[src/rtl/cpu_types_pkg.sv]
// Shared CPU/memory types: word and RAM status types, arbiter state encoding
// and the default data-burst limit used by ram_arbiter.
package cpu_types_pkg;

  typedef logic [31:0] word_t;

  typedef enum logic [1:0] {
    FREE   = 2'd0,
    BUSY   = 2'd1,
    ACCESS = 2'd2,
    ERROR  = 2'd3
  } ramstate_t;

  typedef enum logic [1:0] {
    IDLE   = 2'd0,
    GNT_D  = 2'd1,
    GNT_I0 = 2'd2,
    GNT_I1 = 2'd3
  } arb_state_t;

  localparam int DEFAULT_MAX_DBURST = 4;

  // Burst counter is at least 3 bits and wide enough to hold max_burst itself.
  function automatic int burst_cnt_width(input int max_burst);
    int w;
    w = $clog2(max_burst + 1);
    return (w < 3) ? 3 : w;
  endfunction

endpackage

[src/rtl/ram_arbiter_if.sv]
// Bundle of the two instruction ports, the data port and the RAM port seen by
// ram_arbiter. slave = arbiter side, master = requestors plus RAM model.
interface ram_arbiter_if;
  import cpu_types_pkg::*;

  logic [1:0]      iREN;
  word_t [1:0]     iaddr;
  logic [1:0]      iwait;
  word_t [1:0]     iload;

  logic            dREN;
  logic            dWEN;
  word_t           daddr;
  word_t           dstore;
  logic            dwait;
  word_t           dload;

  logic            ramREN;
  logic            ramWEN;
  word_t           ramaddr;
  word_t           ramstore;
  word_t           ramload;
  ramstate_t       ramstate;

  modport slave (
    input  iREN, iaddr, dREN, dWEN, daddr, dstore, ramload, ramstate,
    output iwait, iload, dwait, dload, ramREN, ramWEN, ramaddr, ramstore
  );

  modport master (
    output iREN, iaddr, dREN, dWEN, daddr, dstore, ramload, ramstate,
    input  iwait, iload, dwait, dload, ramREN, ramWEN, ramaddr, ramstore
  );

endinterface

[src/rtl/rr_picker.sv]
// Two-way round-robin select: a lone request wins outright, a tie goes to the
// CPU named by ptr.
module rr_picker (
  input  logic [1:0] req,
  input  logic       ptr,
  output logic       valid,
  output logic       idx
);

  // NOTE: every variable gets a default before the case so no path infers a latch.
  always_comb begin
    valid = |req;
    idx   = 1'b0;
    case (req)
      2'b01:   idx = 1'b0;
      2'b10:   idx = 1'b1;
      2'b11:   idx = ptr;
      default: idx = 1'b0;
    endcase
  end

endmodule

[src/rtl/ram_arbiter.sv]
// Single-port RAM arbiter for two instruction fetch ports and one data port:
// data has priority, bounded by MAX_DBURST while instruction fetches wait.
module ram_arbiter
  import cpu_types_pkg::*;
#(
  parameter int MAX_DBURST = DEFAULT_MAX_DBURST
) (
  input  logic          CLK,
  input  logic          nRST,
  ram_arbiter_if.slave  bus
);

  localparam int              CW        = burst_cnt_width(MAX_DBURST);
  localparam logic [CW-1:0]   BURST_MAX = CW'(MAX_DBURST);

  arb_state_t     state;
  arb_state_t     state_next;
  arb_state_t     arb_choice;
  arb_state_t     out_state;
  logic           rr_ptr;
  logic           rr_next;
  logic [CW-1:0]  burst_cnt;
  logic [CW-1:0]  burst_next;

  logic           d_req;
  logic           i_pending;
  logic           owner_req;
  logic           done;
  logic           d_done;
  logic           i_done;
  logic           pick_valid;
  logic           pick_idx;

  logic [1:0]     iwait_c;
  word_t [1:0]    iload_c;
  logic           dwait_c;
  word_t          dload_c;
  logic           ram_ren_c;
  logic           ram_wen_c;
  word_t          ram_addr_c;
  word_t          ram_store_c;

  assign d_req     = bus.dREN | bus.dWEN;
  assign i_pending = |bus.iREN;

  always_comb begin
    owner_req = 1'b0;
    case (state)
      GNT_D:   owner_req = d_req;
      GNT_I0:  owner_req = bus.iREN[0];
      GNT_I1:  owner_req = bus.iREN[1];
      default: owner_req = 1'b0;
    endcase
  end

  assign done   = owner_req && (bus.ramstate == ACCESS);
  assign d_done = done && (state == GNT_D);
  assign i_done = done && ((state == GNT_I0) || (state == GNT_I1));

  // Arbitration on a completion cycle must see the post-completion pointer and
  // burst count, otherwise the same CPU or one extra data beat would win again.
  assign rr_next = i_done ? (state == GNT_I0) : rr_ptr;

  always_comb begin
    burst_next = burst_cnt;
    if (i_done || !i_pending)
      burst_next = '0;
    else if (d_done && (burst_cnt != BURST_MAX))
      burst_next = burst_cnt + 1'b1;
  end

  rr_picker u_rr_picker (
    .req   (bus.iREN),
    .ptr   (rr_next),
    .valid (pick_valid),
    .idx   (pick_idx)
  );

  always_comb begin
    arb_choice = IDLE;
    if (d_req && !((burst_next == BURST_MAX) && i_pending))
      arb_choice = GNT_D;
    else if (pick_valid)
      arb_choice = pick_idx ? GNT_I1 : GNT_I0;
  end

  // A grant is only released by completion or by its owner dropping the request.
  always_comb begin
    state_next = state;
    if (state == IDLE)
      state_next = arb_choice;
    else if (!owner_req)
      state_next = IDLE;
    else if (done)
      state_next = arb_choice;
  end

  // NOTE: non-blocking assignments so every register samples pre-edge values.
  always_ff @(posedge CLK) begin
    if (!nRST) begin
      state     <= IDLE;
      rr_ptr    <= 1'b0;
      burst_cnt <= '0;
    end else begin
      state     <= state_next;
      rr_ptr    <= rr_next;
      burst_cnt <= burst_next;
    end
  end

  // Outputs decode as idle while reset is asserted, so an abandoned grant never
  // shows a completion pulse on its reset cycle.
  assign out_state = nRST ? state : IDLE;

  always_comb begin
    iwait_c     = 2'b11;
    iload_c     = '0;
    dwait_c     = 1'b1;
    dload_c     = '0;
    ram_ren_c   = 1'b0;
    ram_wen_c   = 1'b0;
    ram_addr_c  = '0;
    ram_store_c = '0;
    case (out_state)
      GNT_D: begin
        ram_addr_c = bus.daddr;
        dload_c    = bus.ramload;
        dwait_c    = !done;
        if (d_req) begin
          if (bus.dWEN) begin
            ram_wen_c   = 1'b1;
            ram_store_c = bus.dstore;
          end else begin
            ram_ren_c = 1'b1;
          end
        end
      end
      GNT_I0: begin
        ram_addr_c = bus.iaddr[0];
        ram_ren_c  = bus.iREN[0];
        iload_c[0] = bus.ramload;
        iwait_c[0] = !done;
      end
      GNT_I1: begin
        ram_addr_c = bus.iaddr[1];
        ram_ren_c  = bus.iREN[1];
        iload_c[1] = bus.ramload;
        iwait_c[1] = !done;
      end
      default: ;
    endcase
  end

  assign bus.iwait    = iwait_c;
  assign bus.iload    = iload_c;
  assign bus.dwait    = dwait_c;
  assign bus.dload    = dload_c;
  assign bus.ramREN   = ram_ren_c;
  assign bus.ramWEN   = ram_wen_c;
  assign bus.ramaddr  = ram_addr_c;
  assign bus.ramstore = ram_store_c;

endmodule

[src/flat_wrapper.sv]
// flat-port wrapper written by rule: the top's interface ports become plain ports
module ram_arbiter_flat import cpu_types_pkg::*;
#(
  parameter int MAX_DBURST = DEFAULT_MAX_DBURST
)
  (CLK, nRST, bus_iREN, bus_iaddr, bus_dREN, bus_dWEN, bus_daddr, bus_dstore, bus_ramload, bus_ramstate, bus_iwait, bus_iload, bus_dwait, bus_dload, bus_ramREN, bus_ramWEN, bus_ramaddr, bus_ramstore);
  ram_arbiter_if bus_i ();
  input  logic CLK;
  input  logic nRST;
  input wire logic [$bits(bus_i.iREN)-1:0] bus_iREN;
  input wire logic [$bits(bus_i.iaddr)-1:0] bus_iaddr;
  input wire logic [$bits(bus_i.dREN)-1:0] bus_dREN;
  input wire logic [$bits(bus_i.dWEN)-1:0] bus_dWEN;
  input wire logic [$bits(bus_i.daddr)-1:0] bus_daddr;
  input wire logic [$bits(bus_i.dstore)-1:0] bus_dstore;
  input wire logic [$bits(bus_i.ramload)-1:0] bus_ramload;
  input wire logic [$bits(bus_i.ramstate)-1:0] bus_ramstate;
  output wire logic [$bits(bus_i.iwait)-1:0] bus_iwait;
  output wire logic [$bits(bus_i.iload)-1:0] bus_iload;
  output wire logic [$bits(bus_i.dwait)-1:0] bus_dwait;
  output wire logic [$bits(bus_i.dload)-1:0] bus_dload;
  output wire logic [$bits(bus_i.ramREN)-1:0] bus_ramREN;
  output wire logic [$bits(bus_i.ramWEN)-1:0] bus_ramWEN;
  output wire logic [$bits(bus_i.ramaddr)-1:0] bus_ramaddr;
  output wire logic [$bits(bus_i.ramstore)-1:0] bus_ramstore;
  assign bus_i.iREN = bus_iREN;
  assign bus_i.iaddr = bus_iaddr;
  assign bus_i.dREN = bus_dREN;
  assign bus_i.dWEN = bus_dWEN;
  assign bus_i.daddr = bus_daddr;
  assign bus_i.dstore = bus_dstore;
  assign bus_i.ramload = bus_ramload;
  assign bus_i.ramstate = bus_ramstate;
  assign bus_iwait = bus_i.iwait;
  assign bus_iload = bus_i.iload;
  assign bus_dwait = bus_i.dwait;
  assign bus_dload = bus_i.dload;
  assign bus_ramREN = bus_i.ramREN;
  assign bus_ramWEN = bus_i.ramWEN;
  assign bus_ramaddr = bus_i.ramaddr;
  assign bus_ramstore = bus_i.ramstore;
  ram_arbiter #(.MAX_DBURST(MAX_DBURST)) u_core (.CLK(CLK), .nRST(nRST), .bus(bus_i));
endmodule
[config.mk]
export PLATFORM = ihp-sg13g2
export DESIGN_NAME = ram_arbiter_flat
export DESIGN_NICKNAME = d
export VERILOG_FILES = /design/src/rtl/cpu_types_pkg.sv /design/src/rtl/ram_arbiter_if.sv /design/src/rtl/rr_picker.sv /design/src/rtl/ram_arbiter.sv /design/src/flat_wrapper.sv
export SDC_FILE = /design/constraint.sdc
export NUM_CORES = 1
export LEC_CHECK = 0
export BUFFER_PORTS_ARGS = -buffer_cell sg13g2_buf_4
export CAP_MARGIN = 20
export CORE_ASPECT_RATIO = 1.2
export CORE_MARGIN = 22
export CORE_UTILIZATION = 31
export CTS_CLUSTER_SIZE = 6
export DETAILED_ROUTE_END_ITERATION = 10
export PLACE_DENSITY = 0.8
export SLEW_MARGIN = 5
export SYNTH_ARGS = -nofsm -noshare
export SYNTH_HDL_FRONTEND = slang
export SYNTH_HIERARCHICAL = 1
export SYNTH_SLANG_ARGS = --single-unit
export TNS_END_PERCENT = 5
[constraint.sdc]
create_clock -name CLK -period 1.1 [get_ports CLK]
set_input_delay 0.22 -clock CLK [delete_from_list [all_inputs] [get_ports CLK]]
set_output_delay 0.22 -clock CLK [all_outputs]
set_load 0.005 [all_outputs]
==> results.cfg, run 1 <==
[yosys]
synth_commonest_cells = and2_1, nor2b_1, a22oi_1
synth_area_um2 = 3640
syn_inst = 329
synth-main-ff-cell = dfrbpq_1
synth_top_area_share_pct = 33.4
synth_seq_cells = 6
seq_area_frac_synth_pct = 8.08
post_synth_num_cell_types = 29
synth_warnings = 5
avgSynthCellArea_um2 = 11.1
synth.most_common_cell = and2_1
yosys.area.top_type = and2_1
synth.area.top_cells = and2_1, mux2_1, a22oi_1

[power]
p_leak_nw = 262
power_density_nw_per_um2 = 193
peakVddDrop_uv = 5880
report.power.total_mw = 1.77

[grt]
grt_max_degree = 9
grt_pass1_wl_um = 31700
track_usage_pct = 13.1
overflow = 0
antenna_found_initial = 0
grt_pass1_vias = 3574

[clock_network]
cts-root-buf = buf_4
clock_path_buffers = 2
tritoncts = done
cts.sinks = 6
insertion_delay_ps = 160
clkTransAtPathRegs_ps = 30
ctsHtreeMaxLevel = 1
cts_made_buffers = 3

[sta]
finalClockSkew_ps = 1.61
hold_viol = 0
post-route-min-period_ps = 1280
fmax_mhz = 782
fanout_violations = 0
finalSetupViolations = 162
fin_ws_ps = -178
worst_pin_slew_ps = 185
slew_violations = 0
rsz0062_at_grt = yes
finalCritPeriodShare_pct = 116
slew_headroom_pct = 92.6

[critical_path]
cp_cell_sequence = nor2b_2, and2_1, and2_2, buf_2, buf_1, and2_1, buf_4
crit_arrival_ps = 1060
required_ps = 880
worst_setup_path_start_kind = flop
cp_slowest_cell = dfrbpq_2
crit_type = flop to output port
cp_max_fo = 4
endpoint_kind = output port
slowest_delay_ps = 190
cp_common_cell = and2_1

[floorplan]
core-area_um2 = 11500
io_pins = 333
start_util_pct = 31.5
fp.dieW_um = 143
die_y_um = 163
rows = 31
tap_cells = 0
die_area_um2 = 23200

[routing]
drt_iter0_markers = 169
vias_per_cell = 5.17
ant_nets = 0
wire_per_inst_um = 33.1
drtPass1Iterations = 4
vias = 3673
routed_wl_um = 23500
drc_errors = 0

[placement]
gp_congestion = 0.667
dp_hpwl_um = 21200
dp.cells = 700
placed_cell_area_um2 = 8800
port_buffers = 332

[finish]
drive_gt1_share_pct = 55.4
final_cell_area_um2 = 9210
area_growth_pct = 153
antenna_cells = 0
nNetsFinal = 881
finalNonFillerCells = 711

[flow_run]
drv_cap = 0

[min_path]
min_path_type = flop to flop

[run_status]
failed_checks = setup timing
outcome = complete, but fails checks
## metrics by stage
step	worst slack, ps	hold WS [ps]	utilization (%)	setup TNS [ps]
2_1_floorplan	3.87	286	-	0
3_3_place_gp	-59.9	307	76.3	-629
3_5_place_dp	-140	308	76.3	-3000
4_1_cts	-164	334	78.9	-17310
5_1_grt	-240	372	79.8	-28770
6_report	-178	337	79.8	-18850
## path summary, 6_finish.rpt
check / start / slack [ps] / depth (start not counted) / end
hold reg to reg: u_core/burst_cnt[0] / 340 / 2 / u_core/burst_cnt[0]
setup reg to reg: u_core/state[0] / -90 / 10 / u_core/state[1]
setup / recovery: u_core/state[0] / -180 / 7 / bus_ramstore[19]
hold / removal: u_core/burst_cnt[0] / 340 / 2 / u_core/burst_cnt[0]
## timing repair
item,in CTS,in global routing
hold buffers,0,0
resized for setup,36,19
cloned,0,0
setup buffers,8,0
endpoints found under the setup margin,167,170
pin swaps,18,8
## routing by layer
layer	track usage, %	routed length, µm	part of all wire [%]
Metal5	0	0	0
Metal4	0.425	578	2.5
Metal3	20.5	10900	46
Metal2	33.0	12100	51
## cells by family after synthesis
kind of cell	after synthesis	share of synthesized area, %
other cells	1	0.200
flops	6	8.08
xor+xnor	2	0.798
simple gates	204	51.0
mux	32	16.0
buf+inv	35	9.93
compound gates	49	14.0
## area by class of cell
type                       instances  area, µm²
sequential                         6        298
multi-input combinational        287       3000
fill                             554       2320
clock buffer                       3       43.5
tie                                6       43.5
timing repair buffer             407       5810
inverter                           2       10.9
## layout by cell type, fill, tap and decap left out, types with 2 or more instances in the layout
master	count
nor2_2	2
nand4_1	2
dfrbpq_2	2
nor2b_2	2
nand2b_1	7
mux2_1	32
and2_1	133
a22oi_1	35
nand3b_1	2
buf_2	25
buf_8	22
o21ai_1	7
nor2b_1	35
buf_1	26
a21oi_1	5
buf_4	336
tiehi	6
nand2_1	8
nor2_1	5
inv_1	2
dfrbpq_1	4
## critical path: cells and delay by family (launching register included)
kind / cells / cell delay (ps)
simple gates: 4 / 440
buf+inv: 3 / 260
flops: 1 / 190
## state kept, by name, summed over array words and instances, names as in the netlist
| name | cells |
|---|---|
| u_core/state | 2 |
| u_core/rr_ptr | 1 |
| u_core/burst_cnt | 3 |
## where the power goes
group | switching (mW) | internal [mW]
Sequential | 0.00591 | 0.311
Combinational | 0.465 | 0.841
Clock | 0.0507 | 0.0992
Total | 0.522 | 1.25
(Power assumes the default switching activity.)
==> run 2: changes to the inputs <==
--- a/config.mk
+++ b/config.mk
@@ -5,11 +5,12 @@
 export SDC_FILE = /design/constraint.sdc
 export NUM_CORES = 1
 export LEC_CHECK = 0
+export ABC_AREA = 1
 export BUFFER_PORTS_ARGS = -buffer_cell sg13g2_buf_4
 export CAP_MARGIN = 20
 export CORE_ASPECT_RATIO = 1.2
 export CORE_MARGIN = 22
-export CORE_UTILIZATION = 31
+export CORE_UTILIZATION = 29
 export CTS_CLUSTER_SIZE = 6
 export DETAILED_ROUTE_END_ITERATION = 10
 export PLACE_DENSITY = 0.8
==> results.cfg, run 2 <==
[run_status]
outcome = complete, but fails checks
failed_checks = setup timing

[clock_network]
cts-root-buf = buf_4
cts_made_buffers = 3
clock_path_buffers = 2
ctsHtreeMaxLevel = 1
tritoncts = done
clkTransAtPathRegs_ps = 30
ctsHoldBuffers = 0
cts.sinks = 6
insertion_delay_ps = 160

[routing]
wl_metal2_um = 14600
dr_wl_metal4_um = 2320
ant_nets = 0
drtPass1Iterations = 5
drt_iter0_markers = 351
drc_errors = 0
vias = 4315
wire_per_inst_um = 34.9
routed_wl_um = 28000
metal3_length_um = 11100
vias_per_cell = 5.38

[yosys]
synth_warnings = 5
synth.area.top_cells = nand2_1, nor2_1, nand3_1
synth_commonest_cells = nand2_1, nor2_1, inv_1
yosys.area.top_type = nand2_1
synth-main-ff-cell = dfrbpq_1
synth_seq_cells = 6
synth_comb_area_leader = simple AND/OR/NAND/NOR gates
synthSimpleGateAreaFrac_pct = 73.8
synth_area_um2 = 3200
synth_compound_area_share_pct = 3.24
post_synth_num_cell_types = 20
yosys-mux-area-fraction_pct = 0
seq_area_frac_synth_pct = 9.20
avgSynthCellArea_um2 = 8.19
syn_inst = 390
synth_top_area_share_pct = 25.9
synth.most_common_cell = nand2_1
yosys.area_share.xor_xnor_pct = 0

[critical_path]
reg2reg_depth = 12
r2r_slack_ps = -250
crit_path_start = u_core/state[0]
required_ps = 880
crit_type = flop to output port
crit_path_end = bus_ramaddr[30]
cp_max_fo = 8
r2r-end = u_core/state[0]
worst_setup_path_start_kind = flop
endpoint_kind = output port
crit_arrival_ps = 1140
r2r_start = u_core/state[0]

[sta]
fanout_violations = 0
post-route-min-period_ps = 1360
hold_viol = 0
slew_headroom_pct = 92.4
fmax_mhz = 735
fin_ws_ps = -260
finalClockSkew_ps = 3.18
worst_pin_slew_ps = 190
finalSetupViolations = 171
rsz0062_at_grt = yes
slew_violations = 0
finalCritPeriodShare_pct = 124

[power]
p_sw_mw = 0.470
seqPwrFrac_pct = 20.0
peakVddDrop_uv = 4620
power_density_nw_per_um2 = 158
p_clk_share_pct = 10.9
p_leak_nw = 220
p_sw_share_pct = 30.4
report.power.total_mw = 1.55
p_comb_share_pct = 69.1
p_int_mw = 1.08

[floorplan]
tap_cells = 0
start_util_pct = 29.5
io_pins = 333
core-area_um2 = 10800
rows = 30
die_area_um2 = 22200
die_y_um = 159
fp.dieW_um = 140

[placement]
port_buffers = 332
dp_slack_ps = -148
placed_cell_area_um2 = 8600
dp_hpwl_um = 22800
gp_congestion = 0.727

[finish]
drive_gt1_share_pct = 67.3
largest_reg_flops = 3
largest-register = u_core/burst_cnt
antenna_cells = 0
nNetsFinal = 971
area_growth_pct = 206
final_cell_area_um2 = 9780
final_common_cell = buf_4
top_regs = u_core/burst_cnt (3), u_core/state (2), u_core/rr_ptr (1)
fillCellCount = 335
mostFrequentLayoutCells = buf_4, nand2_1, nor2_2, inv_1, nand3_1
fin_util_pct = 90.3

[grt]
grt_pass1_wl_um = 36600
antenna_found_initial = 0
overflow = 0
grt_pass1_vias = 3858
track_usage_pct = 15.8
grt_max_degree = 9

[min_path]
min_path_type = input pin to flop

[flow_run]
drv_cap = 0
## run 2: logic make-up (layout without fill, tap and decap cells)
family	count (synthesis)	after routing
AOI/OAI and AO/OA	10	10
DFF	6	6
other	1	6
and+or+nand+nor	302	302
buffers and inverters	71	478
## run 2: how the worst min path moves through the flow
stage / depth (start not counted) / endpoint / slack, ps / from
2_1_floorplan: 1 / u_core/rr_ptr / 310 / nRST
3_3_place_gp: 5 / u_core/burst_cnt[2] / 430 / u_core/burst_cnt[2]
3_5_place_dp: 5 / u_core/burst_cnt[2] / 460 / u_core/burst_cnt[2]
4_1_cts: 3 / u_core/rr_ptr / 330 / nRST
5_1_grt: 3 / u_core/rr_ptr / 340 / nRST
6_report: 3 / u_core/rr_ptr / 330 / nRST
## run 2: final cells by class
cell class                 instances  area [µm²]  area share (%)
tie                                6        43.5           0.445
sequential                         6         298            3.04
timing repair buffer             424        6140            62.8
clock buffer                       4        50.8           0.520
inverter                          50         301            3.08
multi-input combinational        312        2950            30.1
## run 2: metrics by stage
stage,TNS (ps),instances,hold slack (ps)
4_1_cts,-13360,799,329
2_1_floorplan,-26.4,395,311
5_1_grt,-32760,802,335
6_report,-23470,802,326
3_3_place_gp,-9180,782,432
3_5_place_dp,-13330,782,455
## run 2: timing repair
item / in CTS / in global routing
setup buffers: 14 / 5
pin swaps: 8 / 16
endpoints found under the setup margin: 169 / 171
resized for setup: 156 / 55
endpoints found under the hold margin: 0 / 0
## run 2: critical path, stage by stage, from the launching register on
cell      delay (ps)
dfrbpq_2         190
buf_1             80
buf_2             80
nor2_2            60
buf_4            140
buf_2            130
nand2_1          110
nand3_1           80
buf_4            100
## run 2: power by group through the flow
stage	logic [mW]	registers [mW]	clock network [mW]
CTS	1.00	0.310	0.168
detailed placement	0.852	0.314	0
floorplan	0.202	0.313	0
global placement	0.836	0.314	0
finish	1.07	0.309	0.168
global route	1.12	0.309	0.174
## run 2: per-layer routing
metal   global-route usage (%)  share of wire [%]  up-vias
Metal1                       -                  -     1987
Metal5                       0                  0        -
Metal2                    42.7                 52     2034
Metal3                    22.4                 40      294
Metal4                   0.477                8.3        0
